### config.mk
export PLATFORM = asap7
export DESIGN_NAME = pipelined_write_rx
export DESIGN_NICKNAME = d
export VERILOG_FILES = /design/src/rtl/pipelined_write_rx_pkg.sv /design/src/rtl/pipelined_write_rx_slot.sv /design/src/rtl/pipelined_write_rx.sv
export SDC_FILE = /design/constraint.sdc
export NUM_CORES = 1
export LEC_CHECK = 0
export ABC_AREA = 1
export ABC_CLOCK_PERIOD_IN_PS = 680
export BUFFER_PORTS_ARGS = -buffer_cell BUFx2_ASAP7_75t_R
export CAP_MARGIN = 40
export CORE_UTILIZATION = 25
export CORNER = BC
export CTS_CLUSTER_DIAMETER = 5
export DETAILED_ROUTE_END_ITERATION = 8
export GPL_TIMING_DRIVEN = 0
export PLACE_DENSITY = 0.55
export SETUP_SLACK_MARGIN = 20.0
export SLEW_MARGIN = 25
export SYNTH_ARGS = -nofsm -noshare
export SYNTH_HDL_FRONTEND = slang
export SYNTH_SLANG_ARGS = --single-unit
### constraint.sdc
# times in ps, capacitances in fF
create_clock -name clk -period 680 [get_ports clk]
set_clock_uncertainty 20 [all_clocks]
set_input_delay 136 -clock clk [delete_from_list [all_inputs] [get_ports clk]]
set_output_delay 136 -clock clk [all_outputs]
set_load 2 [all_outputs]
### src/rtl/pipelined_write_rx_pkg.sv
// Shared types for the pipelined-write link receiver: link cycle layouts,
// write/cycle type encodings, rx state encoding and beat-count helpers.
package pipelined_write_rx_pkg;

  localparam int LINK_W   = 10;
  localparam int LINK_DAT = 8;

  typedef enum logic [1:0] {
    RX_IDLE  = 2'd0,
    RX_DATA  = 2'd1,
    RX_DRAIN = 2'd2
  } rx_state_e;

  typedef logic [2:0] beat_cnt_t;

  // num_cycles==0 on the link means a full-length write
  localparam beat_cnt_t NUM0_BEATS = 3'd4;

  typedef enum logic [2:0] {
    WT_STD          = 3'd0,
    WT_MULTI_WDONE  = 3'd1,
    WT_SINGLE_WDONE = 3'd2
  } WRITE_TYPE__ET;

  typedef enum logic [1:0] {
    CT_IDLE  = 2'd0,
    CT_VALID = 2'd1,
    CT_DONE  = 2'd2,
    CT_RSVD  = 2'd3
  } CYCLE_TYPE__ET;

  typedef struct packed {
    logic [3:0] rsvd;
    logic       val;
    logic [1:0] num_cycles;
    logic [2:0] write_type;
  } write_cmd__st;

  typedef struct packed {
    logic [1:0]          cycle_type;
    logic [LINK_DAT-1:0] dat;
  } write_dat__st;

  function automatic beat_cnt_t num_to_beats(input logic [1:0] n);
    return (n == 2'd0) ? NUM0_BEATS : beat_cnt_t'({1'b0, n});
  endfunction

endpackage

### src/rtl/pipelined_write_rx_slot.sv
// Output holding register for assembled writes: valid/ready handshake,
// load-while-handshake passthrough and overflow detection on a busy slot.
module pipelined_write_rx_slot
  import pipelined_write_rx_pkg::*;
#(
  parameter int DW = 32
) (
  input  logic          clk,
  input  logic          rst,
  input  logic          i_load,
  input  logic [DW-1:0] i_dat,
  input  beat_cnt_t     i_beats,
  input  logic [2:0]    i_type,
  input  logic          i_rdy,
  output logic          o_vld,
  output logic [DW-1:0] o_dat,
  output beat_cnt_t     o_beats,
  output logic [2:0]    o_type,
  output logic          o_ovf
);

  logic          r_vld, r_ovf;
  logic [DW-1:0] r_dat;
  beat_cnt_t     r_beats;
  logic [2:0]    r_type;
  logic          w_free;

  // A handshake in the same cycle frees the slot for the incoming write
  assign w_free = !r_vld || i_rdy;

  always_ff @(posedge clk) begin
    if (rst) begin
      r_vld   <= 1'b0;
      r_ovf   <= 1'b0;
      r_dat   <= '0;
      r_beats <= '0;
      r_type  <= '0;
    end else begin
      r_ovf <= i_load && !w_free;
      if (i_load && w_free) begin
        r_vld   <= 1'b1;
        r_dat   <= i_dat;
        r_beats <= i_beats;
        r_type  <= i_type;
      end else if (r_vld && i_rdy) begin
        r_vld <= 1'b0;
      end
    end
  end

  assign o_vld   = r_vld;
  assign o_dat   = r_dat;
  assign o_beats = r_beats;
  assign o_type  = r_type;
  assign o_ovf   = r_ovf;

endmodule

### src/rtl/pipelined_write_rx.sv
// Pipelined-write link receiver: decodes command/data cycles, assembles beats
// into one write and generates wdone/error pulses. Optional bubble timeout
// inside a write is enabled by defining PIPELINED_WRITE_RX_TIMEOUT_EN.
module pipelined_write_rx
  import pipelined_write_rx_pkg::*;
#(
  parameter int MAX_WR_CYCLES  = 4,
  parameter int WR_WIDTH       = 8,
  parameter int TIMEOUT_CYCLES = 16
) (
  input  logic                              clk,
  input  logic                              rst,
  input  logic [LINK_W-1:0]                 link_i,
  output logic                              out_vld,
  input  logic                              out_rdy,
  output logic [MAX_WR_CYCLES*WR_WIDTH-1:0] out_dat,
  output logic [2:0]                        out_beats,
  output logic [2:0]                        out_type,
  output logic                              wdone_o,
  output logic                              err_proto_o,
  output logic                              err_ovf_o
);

  localparam int DW = MAX_WR_CYCLES * WR_WIDTH;
  localparam int IW = $clog2(MAX_WR_CYCLES);
  localparam logic [1:0] ST_IDLE  = RX_IDLE;
  localparam logic [1:0] ST_DATA  = RX_DATA;
  localparam logic [1:0] ST_DRAIN = RX_DRAIN;

  write_cmd__st  w_cmd;
  write_dat__st  w_dat;
  logic [1:0]    r_state, w_nxt;
  beat_cnt_t     r_n, r_cnt;
  logic [2:0]    r_type;
  logic [DW-1:0] r_dat, w_asm;
  logic          w_start, w_acc, w_done, w_err, w_bubble, w_last;
  logic          r_wdone, r_err;

  assign w_cmd  = write_cmd__st'(link_i);
  assign w_dat  = write_dat__st'(link_i);
  assign w_last = (r_cnt == beat_cnt_t'(r_n - 3'd1));

`ifdef PIPELINED_WRITE_RX_TIMEOUT_EN
  localparam int TW = $clog2(TIMEOUT_CYCLES + 1);
  logic [TW-1:0] r_to;
  logic          w_to_hit;
  assign w_to_hit = w_bubble && (r_to == TW'(TIMEOUT_CYCLES - 1));
`endif

  always_comb begin
    w_nxt    = r_state;
    w_start  = 1'b0;
    w_acc    = 1'b0;
    w_done   = 1'b0;
    w_err    = 1'b0;
    w_bubble = 1'b0;
    case (r_state)
      ST_IDLE: begin
        if (w_cmd.val) begin
          if (w_cmd.write_type <= WT_SINGLE_WDONE) begin
            w_start = 1'b1;
            w_nxt   = ST_DATA;
          end else begin
            w_err = 1'b1;
          end
        end
      end
      ST_DATA: begin
        case (w_dat.cycle_type)
          CT_IDLE:  w_bubble = 1'b1;
          CT_VALID: if (w_last) w_err = 1'b1; else w_acc = 1'b1;
          CT_DONE: begin
            if (w_last) begin
              w_acc  = 1'b1;
              w_done = 1'b1;
              w_nxt  = ST_IDLE;
            end else begin
              w_err = 1'b1;
            end
          end
          default:  w_err = 1'b1;
        endcase
        if (w_err) w_nxt = ST_DRAIN;
`ifdef PIPELINED_WRITE_RX_TIMEOUT_EN
        if (w_to_hit) begin
          w_err = 1'b1;
          w_nxt = ST_IDLE;
        end
`endif
      end
      ST_DRAIN: begin
        if (w_dat.cycle_type == CT_DONE || w_dat.cycle_type == CT_IDLE) w_nxt = ST_IDLE;
      end
      default: w_nxt = ST_IDLE;
    endcase
  end

  // Current beat is merged combinationally so the slot loads the full write on DONE
  always_comb begin
    w_asm = r_dat;
    if (w_acc) w_asm[r_cnt[IW-1:0]*WR_WIDTH +: WR_WIDTH] = w_dat.dat;
  end

  always_ff @(posedge clk) begin
    if (rst) begin
      r_state <= ST_IDLE;
      r_n     <= '0;
      r_cnt   <= '0;
      r_type  <= '0;
      r_dat   <= '0;
      r_wdone <= 1'b0;
      r_err   <= 1'b0;
    end else begin
      r_state <= w_nxt;
      r_err   <= w_err;
      r_wdone <= w_acc && (r_type == WT_MULTI_WDONE ||
                           (r_type == WT_SINGLE_WDONE && w_done));
      if (w_start) begin
        r_n    <= num_to_beats(w_cmd.num_cycles);
        r_type <= w_cmd.write_type;
        r_cnt  <= '0;
        r_dat  <= '0;
      end else if (w_acc) begin
        r_cnt <= r_cnt + 3'd1;
        r_dat <= w_asm;
      end
    end
  end

`ifdef PIPELINED_WRITE_RX_TIMEOUT_EN
  always_ff @(posedge clk) begin
    if (rst || w_start || w_acc) r_to <= '0;
    else if (w_bubble)           r_to <= r_to + TW'(1);
  end
`endif

  pipelined_write_rx_slot #(.DW(DW)) u_slot (
    .clk     (clk),
    .rst     (rst),
    .i_load  (w_done),
    .i_dat   (w_asm),
    .i_beats (r_cnt + 3'd1),
    .i_type  (r_type),
    .i_rdy   (out_rdy),
    .o_vld   (out_vld),
    .o_dat   (out_dat),
    .o_beats (out_beats),
    .o_type  (out_type),
    .o_ovf   (err_ovf_o)
  );

  assign wdone_o     = r_wdone;
  assign err_proto_o = r_err;

endmodule

### asap7_excerpts/config.mk
# Some lines of asap7/config.mk
# The design's config.mk overrides what is set with ?=.
export DONT_USE_CELLS          = *x1p*_ASAP7* *xp*_ASAP7*
export DONT_USE_CELLS          += SDF* ICG*
export IO_PLACER_H             ?= M4
export IO_PLACER_V             ?= M5
export PLACE_DENSITY ?= 0.60
export MIN_ROUTING_LAYER       ?= M2
export MIN_CLK_ROUTING_LAYER   ?= M4
export MAX_ROUTING_LAYER       ?= M7
### asap7_excerpts/tech.lef
# Some lines of asap7/lef/asap7_tech_1x_201209.lef
LAYER M1
  TYPE ROUTING ;
  DIRECTION VERTICAL ;
  PITCH 0.036 ;
  WIDTH 0.018 ;
END M1
LAYER M2
  TYPE ROUTING ;
  DIRECTION HORIZONTAL ;
  WIDTH 0.018 ;
  PITCH 0.045 0.036 ;
END M2
LAYER M3
  TYPE ROUTING ;
  DIRECTION VERTICAL ;
  PITCH 0.036 ;
  WIDTH 0.018 ;
END M3
LAYER M4
  TYPE ROUTING ;
  DIRECTION HORIZONTAL ;
  PITCH 0.048 ;
  WIDTH 0.024 ;
END M4
LAYER M5
  TYPE ROUTING ;
  DIRECTION VERTICAL ;
  PITCH 0.048 ;
  WIDTH 0.024 ;
END M5
LAYER M6
  TYPE ROUTING ;
  DIRECTION HORIZONTAL ;
  PITCH 0.064 ;
  WIDTH 0.032 ;
END M6
LAYER M7
  TYPE ROUTING ;
  DIRECTION VERTICAL ;
  PITCH 0.064 ;
  WIDTH 0.032 ;
  TYPE ROUTING ;
  DIRECTION VERTICAL ;
END M7
# Some lines of asap7/lef/asap7sc7p5t_28_R_1x_220121a.lef
SITE asap7sc7p5t
  CLASS CORE ;
  SIZE 0.054 BY 0.270 ;
END asap7sc7p5t
### asap7_excerpts/setRC.tcl
# Some lines of asap7/setRC.tcl
# kohm/um and fF/um, for estimates until the routed wires are extracted.
set_layer_rc -layer M2 -resistance 4.62311E-02 -capacitance 1.84542E-01
set_layer_rc -layer M3 -resistance 3.63251E-02 -capacitance 1.53955E-01
set_layer_rc -layer M4 -resistance 2.03083E-02 -capacitance 1.89434E-01
set_layer_rc -layer M5 -resistance 1.93005E-02 -capacitance 1.71593E-01
set_layer_rc -layer M6 -resistance 1.18619E-02 -capacitance 1.76146E-01
set_layer_rc -layer M7 -resistance 1.25311E-02 -capacitance 1.47030E-01
set_wire_rc -signal -resistance 3.23151E-02 -capacitance 1.73323E-01
set_wire_rc -clock -resistance 5.13971E-02 -capacitance 1.44549E-01
### asap7_excerpts/cells.lib
/* Excerpt of the cell library that the flow read, with its values unchanged. Cells: for some kinds
   of gate, the type with the most total area after synthesis. Some cells of the worst setup path
   after layout are included. Delay tables are given for some arcs of that path, cut to the rows and
   columns near its slews and loads. The other tables are samples, cut to their first index points.
   All files have the units and conditions of the first. Other cells, attributes and tables are
   omitted. */
/* asap7/lib/NLDM/asap7sc7p5t_AO_RVT_FF_nldm_211120.lib.gz */
library (asap7sc7p5t_AO_RVT_FF_nldm_211120) {
  delay_model : table_lookup;
  capacitive_load_unit (1,ff);
  leakage_power_unit : "1pW";
  time_unit : "1ps";
  voltage_unit : "1V";
  input_threshold_pct_fall : 50;
  input_threshold_pct_rise : 50;
  nom_temperature : 0;
  nom_voltage : 0.77;
  output_threshold_pct_fall : 50;
  output_threshold_pct_rise : 50;
  slew_lower_threshold_pct_fall : 10;
  slew_lower_threshold_pct_rise : 10;
  slew_upper_threshold_pct_fall : 90;
  slew_upper_threshold_pct_rise : 90;
  operating_conditions (PVT_0P77V_0C) {
    process : 1;
    temperature : 0;
    voltage : 0.77;
  }
  cell (AOI21x1_ASAP7_75t_R) {
    area : 0.11664;
    leakage_power () {
      value : 80.7926;
    }
    pin (Y) {
      direction : output;
      function : "(!A1 * !B) + (!A2 * !B)";
    }
    pin (A1) {
      direction : input;
      capacitance : 1.23979;
    }
    pin (A2) {
      direction : input;
      capacitance : 1.08977;
    }
    pin (B) {
      direction : input;
      capacitance : 1.24162;
    }
  }
}
/* asap7/lib/NLDM/asap7sc7p5t_INVBUF_RVT_FF_nldm_220122.lib.gz */
library (asap7sc7p5t_INVBUF_RVT_FF_nldm_211120) {
  lu_table_template (delay_template_7x7_x1) {
    variable_1 : input_net_transition;
    variable_2 : total_output_net_capacitance;
  }
  cell (BUFx2_ASAP7_75t_R) {
    area : 0.0729;
    pin (Y) {
      direction : output;
      function : "A";
      timing () {
        related_pin : "A";
        timing_sense : positive_unate;
        timing_type : combinational;
        cell_fall (delay_template_7x7_x1) {
          index_1 ("5, 10, 20");
          index_2 ("1.44, 2.88, 5.76");
          values ( \
            "13.3951, 15.6055, 19.421", \
            "15.033, 17.2451, 21.0313", \
            "18.1586, 20.3794, 24.1683" \
          );
        }
      }
    }
    pin (A) {
      direction : input;
      capacitance : 0.577042;
    }
  }
  cell (INVx1_ASAP7_75t_R) {
    area : 0.04374;
    pin (Y) {
      direction : output;
      function : "!A";
      timing () {
        related_pin : "A";
        timing_sense : negative_unate;
        timing_type : combinational;
        cell_rise (delay_template_7x7_x1) {
          index_1 ("5, 10, 20, 40");
          index_2 ("2.88, 5.76, 11.52, 23.04");
          values ( \
            "10.9386, 18.4988, 33.611, 63.8098", \
            "12.5882, 20.1878, 35.2695, 65.3812", \
            "16.0743, 23.6779, 38.7117, 68.7532", \
            "21.4407, 30.6086, 45.8807, 76.0423" \
          );
        }
      }
    }
    pin (A) {
      direction : input;
      capacitance : 0.683716;
    }
  }
}
/* asap7/lib/NLDM/asap7sc7p5t_OA_RVT_FF_nldm_211120.lib.gz */
library (asap7sc7p5t_OA_RVT_FF_nldm_211120) {
  lu_table_template (delay_template_7x7_x1) {
    variable_1 : input_net_transition;
    variable_2 : total_output_net_capacitance;
  }
  cell (OA21x2_ASAP7_75t_R) {
    area : 0.10206;
    pin (Y) {
      direction : output;
      function : "(A1 * B) + (A2 * B)";
      timing () {
        related_pin : "A2";
        timing_sense : positive_unate;
        timing_type : combinational;
        cell_rise (delay_template_7x7_x1) {
          index_1 ("20, 40, 80");
          index_2 ("1.44, 2.88");
          values ( \
            "19.3188, 21.8512", \
            "23.0486, 25.6471", \
            "27.9889, 30.6304" \
          );
        }
      }
    }
    pin (A1) {
      direction : input;
      capacitance : 0.618357;
    }
    pin (A2) {
      direction : input;
      capacitance : 0.64849;
    }
    pin (B) {
      direction : input;
      capacitance : 0.636321;
    }
  }
  cell (OAI21x1_ASAP7_75t_R) {
    area : 0.11664;
    leakage_power () {
      value : 91.5746;
    }
    pin (Y) {
      direction : output;
      function : "(!A1 * !A2) + (!B)";
    }
    pin (A1) {
      direction : input;
      capacitance : 1.23921;
    }
    pin (A2) {
      direction : input;
      capacitance : 1.07892;
    }
    pin (B) {
      direction : input;
      capacitance : 1.37889;
    }
  }
}
/* asap7/lib/NLDM/asap7sc7p5t_SIMPLE_RVT_FF_nldm_211120.lib.gz */
library (asap7sc7p5t_SIMPLE_RVT_FF_nldm_250407) {
  lu_table_template (delay_template_7x7) {
    variable_1 : input_net_transition;
    variable_2 : total_output_net_capacitance;
  }
  power_lut_template (power_template_7x7) {
    variable_1 : input_transition_time;
    variable_2 : total_output_net_capacitance;
  }
  cell (AND4x1_ASAP7_75t_R) {
    area : 0.10206;
    pin (Y) {
      direction : output;
      function : "(A * B * C * D)";
      timing () {
        related_pin : "A";
        timing_sense : positive_unate;
        timing_type : combinational;
        cell_rise (delay_template_7x7) {
          index_1 ("5, 10, 20, 40");
          index_2 ("5.76, 11.52");
          values ( \
            "35.1599, 50.6907", \
            "36.3079, 51.8426", \
            "38.8797, 54.4157", \
            "42.9974, 58.6001" \
          );
        }
      }
    }
    pin (A) {
      direction : input;
      capacitance : 0.65759;
    }
    pin (B) {
      direction : input;
      capacitance : 0.613859;
    }
    pin (C) {
      direction : input;
      capacitance : 0.612111;
    }
    pin (D) {
      direction : input;
      capacitance : 0.630056;
    }
  }
  cell (NOR2x1_ASAP7_75t_R) {
    area : 0.08748;
    cell_leakage_power : 45.8729;
    leakage_power () {
      value : 45.8729;
    }
    pin (Y) {
      direction : output;
      function : "(!A * !B)";
      timing () {
        related_pin : "A";
        timing_sense : negative_unate;
        timing_type : combinational;
        cell_fall (delay_template_7x7) {
          index_1 ("20, 40, 80");
          index_2 ("0.72, 1.44, 2.88");
          values ( \
            "10.7685, 13.0528, 16.8839", \
            "13.8616, 16.8677, 21.8466", \
            "18.0619, 21.9238, 28.4973" \
          );
        }
      }
      internal_power () {
        related_pin : "B";
        rise_power (power_template_7x7) {
          index_1 ("5, 10");
          index_2 ("0.72, 1.44");
          values ( \
            "0.582777, 0.596245", \
            "0.567803, 0.578972" \
          );
        }
      }
    }
    pin (A) {
      direction : input;
      capacitance : 1.08944;
    }
    pin (B) {
      direction : input;
      capacitance : 1.10419;
    }
  }
}
/* asap7/lib/NLDM/asap7sc7p5t_SEQ_RVT_FF_nldm_220123.lib */
library (asap7sc7p5t_SEQ_RVT_FF_nldm_220123) {
  power_lut_template (passive_power_template_7x1) {
    variable_1 : input_transition_time;
  }
  cell (DFFHQNx1_ASAP7_75t_R) {
    area : 0.2916;
    leakage_power () {
      value : 150.698;
    }
    pin (QN) {
      direction : output;
      function : "IQN";
    }
    pin (CLK) {
      direction : input;
      capacitance : 0.52201;
      internal_power () {
        when : "(!D * !QN)";
        fall_power (passive_power_template_7x1) {
          index_1 ("5, 10");
          values ( \
            "0.729938, 0.724046" \
          );
        }
      }
    }
    pin (D) {
      direction : input;
      capacitance : 0.62135;
    }
    ff (IQN,IQNN) {
      clocked_on : "CLK";
      next_state : "!D";
    }
  }
}
---- Word level (Yosys, flattened, before mapping) ----
Index checks and enable logic that the tools add are counted.
cells by class
  add/subtract/negate cells ............... 3
  magnitude comparators ................... 1
  eq/ne operators ......................... 12
  shift-type cells ........................ 2
  multiplexer cells ....................... 26
  reduce and logical (&&, ||, !) cells .... 16
operator list
  operator                   number
  $neg A5 Y34                1
  $shift A8 B34 Y32 const A  1
  $shiftx A8 B34 Y32         1
  $bwmux W32                 1
  $mux W32                   1
  $mux W1                    13
  $mux W2                    6
  $logic_not A2 Y1           3
  $ne A2 B2 Y1 const B       3
  $ne A3 B3 Y1 const B       2
  $pmux W2 S3                1
  $logic_and A1 B1 Y1        5
  $reduce_and A5 Y1          1
  $eq A2 B1 Y1 const B       2
  $eq A2 B2 Y1 const B       2
  $pmux W1 S2                2
  $add A3 B1 Y3 const B      1
  $eq A3 B1 Y1 const B       1
  $eq A3 B2 Y1 const B       1
  $eq A3 B3 Y1               1
  $le A3 B2 Y1 const B       1
  $logic_or A1 B1 Y1         3
  $mux W3                    1
  $pmux W1 S3                1
  4 further kinds            5
word-level totals
  flip-flop bits (word level) ............. 85
  word-level logic and storage cells ...... 72

---- Longest topological paths before layout ----
  depth after elaboration ................. 8
  gate-level depth with buffers ........... 14
  depth with buffers taken out ............ 11

---- By module ----
A second synthesis with hierarchy kept.
second synthesis, totals
  cell total of the unflattened synthesis .. 537
  area total of the unflattened synthesis .. 69.430 sq um
modules (own cells, without submodules)
  module                   instances  cells each  area an instance (sq um)  seq. area each (sq um)
  pipelined_write_rx       1          326         42.632                    13.122
  pipelined_write_rx_slot  1          211         26.798                    11.664

---- Worst setup path before layout ----
Ideal clock, no wire load.
  path kind ............................... in2reg
  start point ............................. input link_i[0]
  end point ............................... register r_dat[23]
  library setup time ...................... 11.7 ps
  arrival time ............................ 294.3 ps
  required time ........................... 648.3 ps
  setup slack ............................. 354.0 ps
  stages on the path ...................... 7
  cell sequence ........................... INVx1 -> OA21x2 -> AND4x1 -> NOR2x1 -> INVx1 -> BUFx2 -> NOR2x1
on the way
  longest elaborated chain between the ends .. 5
  elaborated cells on any way between the ends .. 8
  those cells by class .................... order compare: 1; shift: 1; mux: 5; reduce/logical: 1
RTL lines
  item                        line                       source
  from (decl)                 pipelined_write_rx.sv:13   input logic [LINK_W-1:0] link_i,
  $le A3 B2 Y1                pipelined_write_rx.sv:60   if (w_cmd.write_type <= WT_SINGLE_WDONE) begin
  $mux W1                     pipelined_write_rx.sv:60
  $mux W1                     pipelined_write_rx.sv:59   if (w_cmd.val) begin
  $mux W1                     pipelined_write_rx.sv:57   case (r_state)
  $reduce_or A2 Y1 (no line)  --
  to (signal assigned)        pipelined_write_rx.sv:125  r_dat <= w_asm;
  to (decl)                   pipelined_write_rx.sv:35   logic [DW-1:0] r_dat, w_asm;
Several ways; a longest one is shown, not always the timed one.
A chain may end at the register's enable or synchronous reset.

---- Final worst setup path ----
  start point ............................. input link_i[1]
  end point ............................... register r_dat[29]
The elaborated chain is that of the path after synthesis.

---- Use of the excerpt's cells after synthesis ----
instances and area
  cell              number  total area (sq um)
  DFFHQNx1          85      24.786
  NOR2x1            107     9.360
  AOI21x1           77      8.981
  OAI21x1           41      4.782
  INVx1             68      2.974
  BUFx2             11      0.802
  OA21x2            7       0.714
  AND4x1            1       0.102
  other types (21)  57      7.407
  total             454     59.909

---- Worst setup path after layout, arc by arc ----
Extracted parasitics: loads include the wires, and delays are computed at the effective capacitance, not at the whole load.
start of the path
  path kind ............................... in2reg
  input arrival ........................... 136.0 ps
arcs
  cell    pins     edges         input wire delay (ps)  input slew (ps)  fanout  output load (fF)  cell delay (ps)
  BUFx2   A -> Y   fall -> fall  0.1                    0.3              2       1.92              12.5
  INVx1   A -> Y   fall -> rise  0.3                    8.5              5       7.80              24.4
  OA21x2  A2 -> Y  rise -> rise  0.8                    50.6             2       1.77              24.9
  AND4x1  A -> Y   rise -> rise  0.2                    10.6             8       6.64              38.4
  NOR2x1  B -> Y   rise -> fall  0.8                    46.3             2       1.35              14.7
  INVx1   A -> Y   fall -> rise  0.1                    17.1             9       9.87              32.9
  BUFx2   A -> Y   rise -> rise  1.0                    63.3             10      12.78             38.5
  NOR2x1  A -> Y   rise -> fall  2.8                    44.8             1       0.78              14.6
end of the path
  arrival time ............................ 343.0 ps
  required time ........................... 705.8 ps
  setup slack ............................. 362.8 ps

==> qor.txt <==
crit path kind = in2reg
synthesized netlist cell count = 454
Starting Density = 25.2%
Reg-to-Reg Start = r_n[0]$_SDFFE_PP0P_
full die area = 306 um^2
nets@finish = 531
DR vias = 3,766
synthesized area = 59.9 um^2
CTS tree = done
Yosys cell types = 29
Syn-to-layout area delta = 15.0%
routed wl M4 = 75 um
Worst-Skew Late Latency = 48 ps
maxcap violations = 0
CTS sink count = 85
final period utilization = 46.7%
Comb power frac = 9.2%
GP Congestion = 0.553
pwr/cell area = 5050 mW/mm^2
DRC = 0
largest family of logic cells by synthesized area = compound AO/OA/AOI/OAI gates
DP HPWL = 928 um
critical path cell sequence = BUFx2, INVx1, OA21x2, AND4x1, NOR2x1, INVx1, BUFx2, NOR2x1
clock power share = 35.7%
commonest non-fill, non-tap cell in the layout = NOR2x1
share of cells above drive strength 1 = 23.7%
total CTS buffers = 9
port buffer count = 53
Rel. slew slack = 68.2%
critical path depth = 8
CP Capture Type = flop
first-pass GRT wire length = 1930 um
final hold vios = 0
Clk pin slew, worst setup/hold paths = 19 ps
H-tree depth = 3
ANT nets after route = 0
Die Ht = 17.5 um
total gr overflow = 0
Initial DRC Count = 42
vias in the first global route = 3,666
post-DR vias/cell = 5.91
boundary pin count = 55
Setup TNS = 0 ps
Simple-Gate Fraction of Synth Area = 22.2%
routed wire length on M3 = 574 um
core area = 238 um^2
post-layout util = 29.0%
Synth area leaders = DFFHQNx1 41%, NOR2x1 16%, AOI21x1 15%
crit path max-delay cell type = BUFx2
sequential share of the synthesized area = 41.4%
Reg2Reg Setup Slack = 411 ps
worst endpoint required time = 706 ps
WL per Instance = 1.91 um
Worst Hold Class = reg2reg
RSZ-0062 raised after global routing = false
crit path from = link_i[1]
Seq cells post-synth = 85
First-pass DRT Iterations = 3
Setup crit end = r_dat[29]$_SDFFE_PP0P_
Top Family by Delay on Critical Path = buffers and inverters
Avg Inst Size Synth = 0.132 um^2
M2 wire length = 527 um
Peak VDD IR = 1480 uV
critical path arrival = 343 ps
share of the synthesized area in the top cell type = 41.4%
# Post-CTS Setup Buffers = 0
Final Max Tran Viols = 0
worst slack at placement = 308 ps
adder-cell share of the synthesized area = 0%
syn_nets = 467
YS warnings = 1
Compound-Gate Fraction of Synth Area = 25.5%
P_int = 0.259 mW
Setup crit start kind = input port
# setup viols final = 0
Switching Fraction = 25.5%
crit path max fanout = 10
Resized Gates After CTS = 0
pin count of the biggest net entering global routing = 14
status = finished, final reports clean
Least-Margin Pin Slew = 102 ps
register share of total power = 55.1%
final worst slack = 363 ps
worst r2r path cells = 12
CP max stage delay = 39 ps
area leader, netlist = DFFHQNx1
ANT cells = 0
critical path buffer and inverter count = 4
Root Buffer = BUFx4
row count = 57
worst r2r dst = u_slot.o_dat[6]$_SDFFE_PP0P_
XOR/XNOR Fraction of Synth Area = 1.92%
clock tree buffer depth = 2
Post-Route WL = 1210 um
Total GRT Usage = 5.10%
fmax = 3150 MHz
Leakage = 40.8 nW
hold buffers post-CTS = 0
Die X = 17.5 um
commonest non-fill, non-tap cells in the layout = 107 x NOR2x1, 85 x DFFHQNx1, 77 x AOI21x1
Switch Pwr = 0.0888 mW
fin crit period = 317 ps
==> worst min path at each step <==
| stage | start | endpoint | cells past startpoint |
|---|---|---|---|
| 2_1_floorplan | r_type[2]$_SDFFE_PP0P_ | u_slot.o_type[2]$_SDFFE_PP0P_ | 1 |
| 3_3_place_gp | r_type[2]$_SDFFE_PP0P_ | u_slot.o_type[2]$_SDFFE_PP0P_ | 1 |
| 3_5_place_dp | r_type[0]$_SDFFE_PP0P_ | u_slot.o_type[0]$_SDFFE_PP0P_ | 1 |
| 4_1_cts | r_type[0]$_SDFFE_PP0P_ | u_slot.o_type[0]$_SDFFE_PP0P_ | 1 |
| 5_1_grt | r_type[0]$_SDFFE_PP0P_ | u_slot.o_type[0]$_SDFFE_PP0P_ | 1 |
| 6_report | r_type[1]$_SDFFE_PP0P_ | u_slot.o_type[1]$_SDFFE_PP0P_ | 1 |
==> synth_stat cells <==
master / count
NOR2x1: 107
DFFHQNx1: 85
AOI21x1: 77
INVx1: 68
OAI21x1: 41
BUFx2: 11
NAND2x1: 7
OA21x2: 7
AND2x2: 6
BUFx6f: 6
AO21x1: 5
BUFx3: 4
NAND3x2: 4
NOR2x2: 3
XOR2x2: 3
AND3x1: 2
BUFx4f: 2
NAND2x2: 2
OA211x2: 2
OR4x1: 2
XNOR2x2: 2
AND4x1: 1
AO32x1: 1
INVx2: 1
INVx4: 1
NAND3x1: 1
NOR3x2: 1
XNOR2x1: 1
XOR2x1: 1
==> sequential cells by signal (all words and copies together) (netlist names) <==
signal,flops
u_slot.o_vld,1
r_n,3
r_type,3
r_dat,32
u_slot.o_dat,32
r_cnt,3
err_proto_o,1
u_slot.o_type,3
u_slot.o_beats,3
wdone_o,1
r_state,2
u_slot.o_ovf,1
==> power groups by stage <==
stage	logic, mW	registers [mW]	clock network, mW
2_1_floorplan	0.0262	0.199	0
3_5_place_dp	0.0321	0.199	0
5_1_grt	0.0335	0.191	0.132
6_report	0.0320	0.192	0.124
3_3_place_gp	0.0319	0.199	0
4_1_cts	0.0322	0.192	0.127
==> through the flow <==
stage          hold WS (ps)  power (mW)  instances  cell area (um^2)
6_report               17.9       0.348        637              68.9
5_1_grt                20.0       0.357        637              68.9
3_3_place_gp           20.0       0.231        621              67.1
3_5_place_dp           20.6       0.231        621              67.1
2_1_floorplan          18.7       0.225        454              59.9
4_1_cts                18.1       0.351        637              68.9
==> routing by layer <==
metal	share of wire, %	global-route usage [%]
M7	0	0
M6	0	0
M5	3.0	1.21
M4	6.2	2.14
M3	47	9.93
M2	43	11.6
==> final cells by class <==
type                    count  area [um^2]
fillers                  1090          169
clock buffers              14         1.60
inverters                  70         3.12
flip-flops and latches     85         24.8
repair buffers             53         3.86
clock inverters             2        0.175
multi-input cells         276         29.7
well taps                 114         3.32
plain buffers              23         2.26
==> cell families after synthesis <==
group,Yosys count
flip-flops,85
AO/OA/AOI/OAI,133
AND/OR/NAND/NOR,136
buffers and inverters,93
XOR/XNOR,7
No activity file was read; power rests on OpenSTA's default activity.
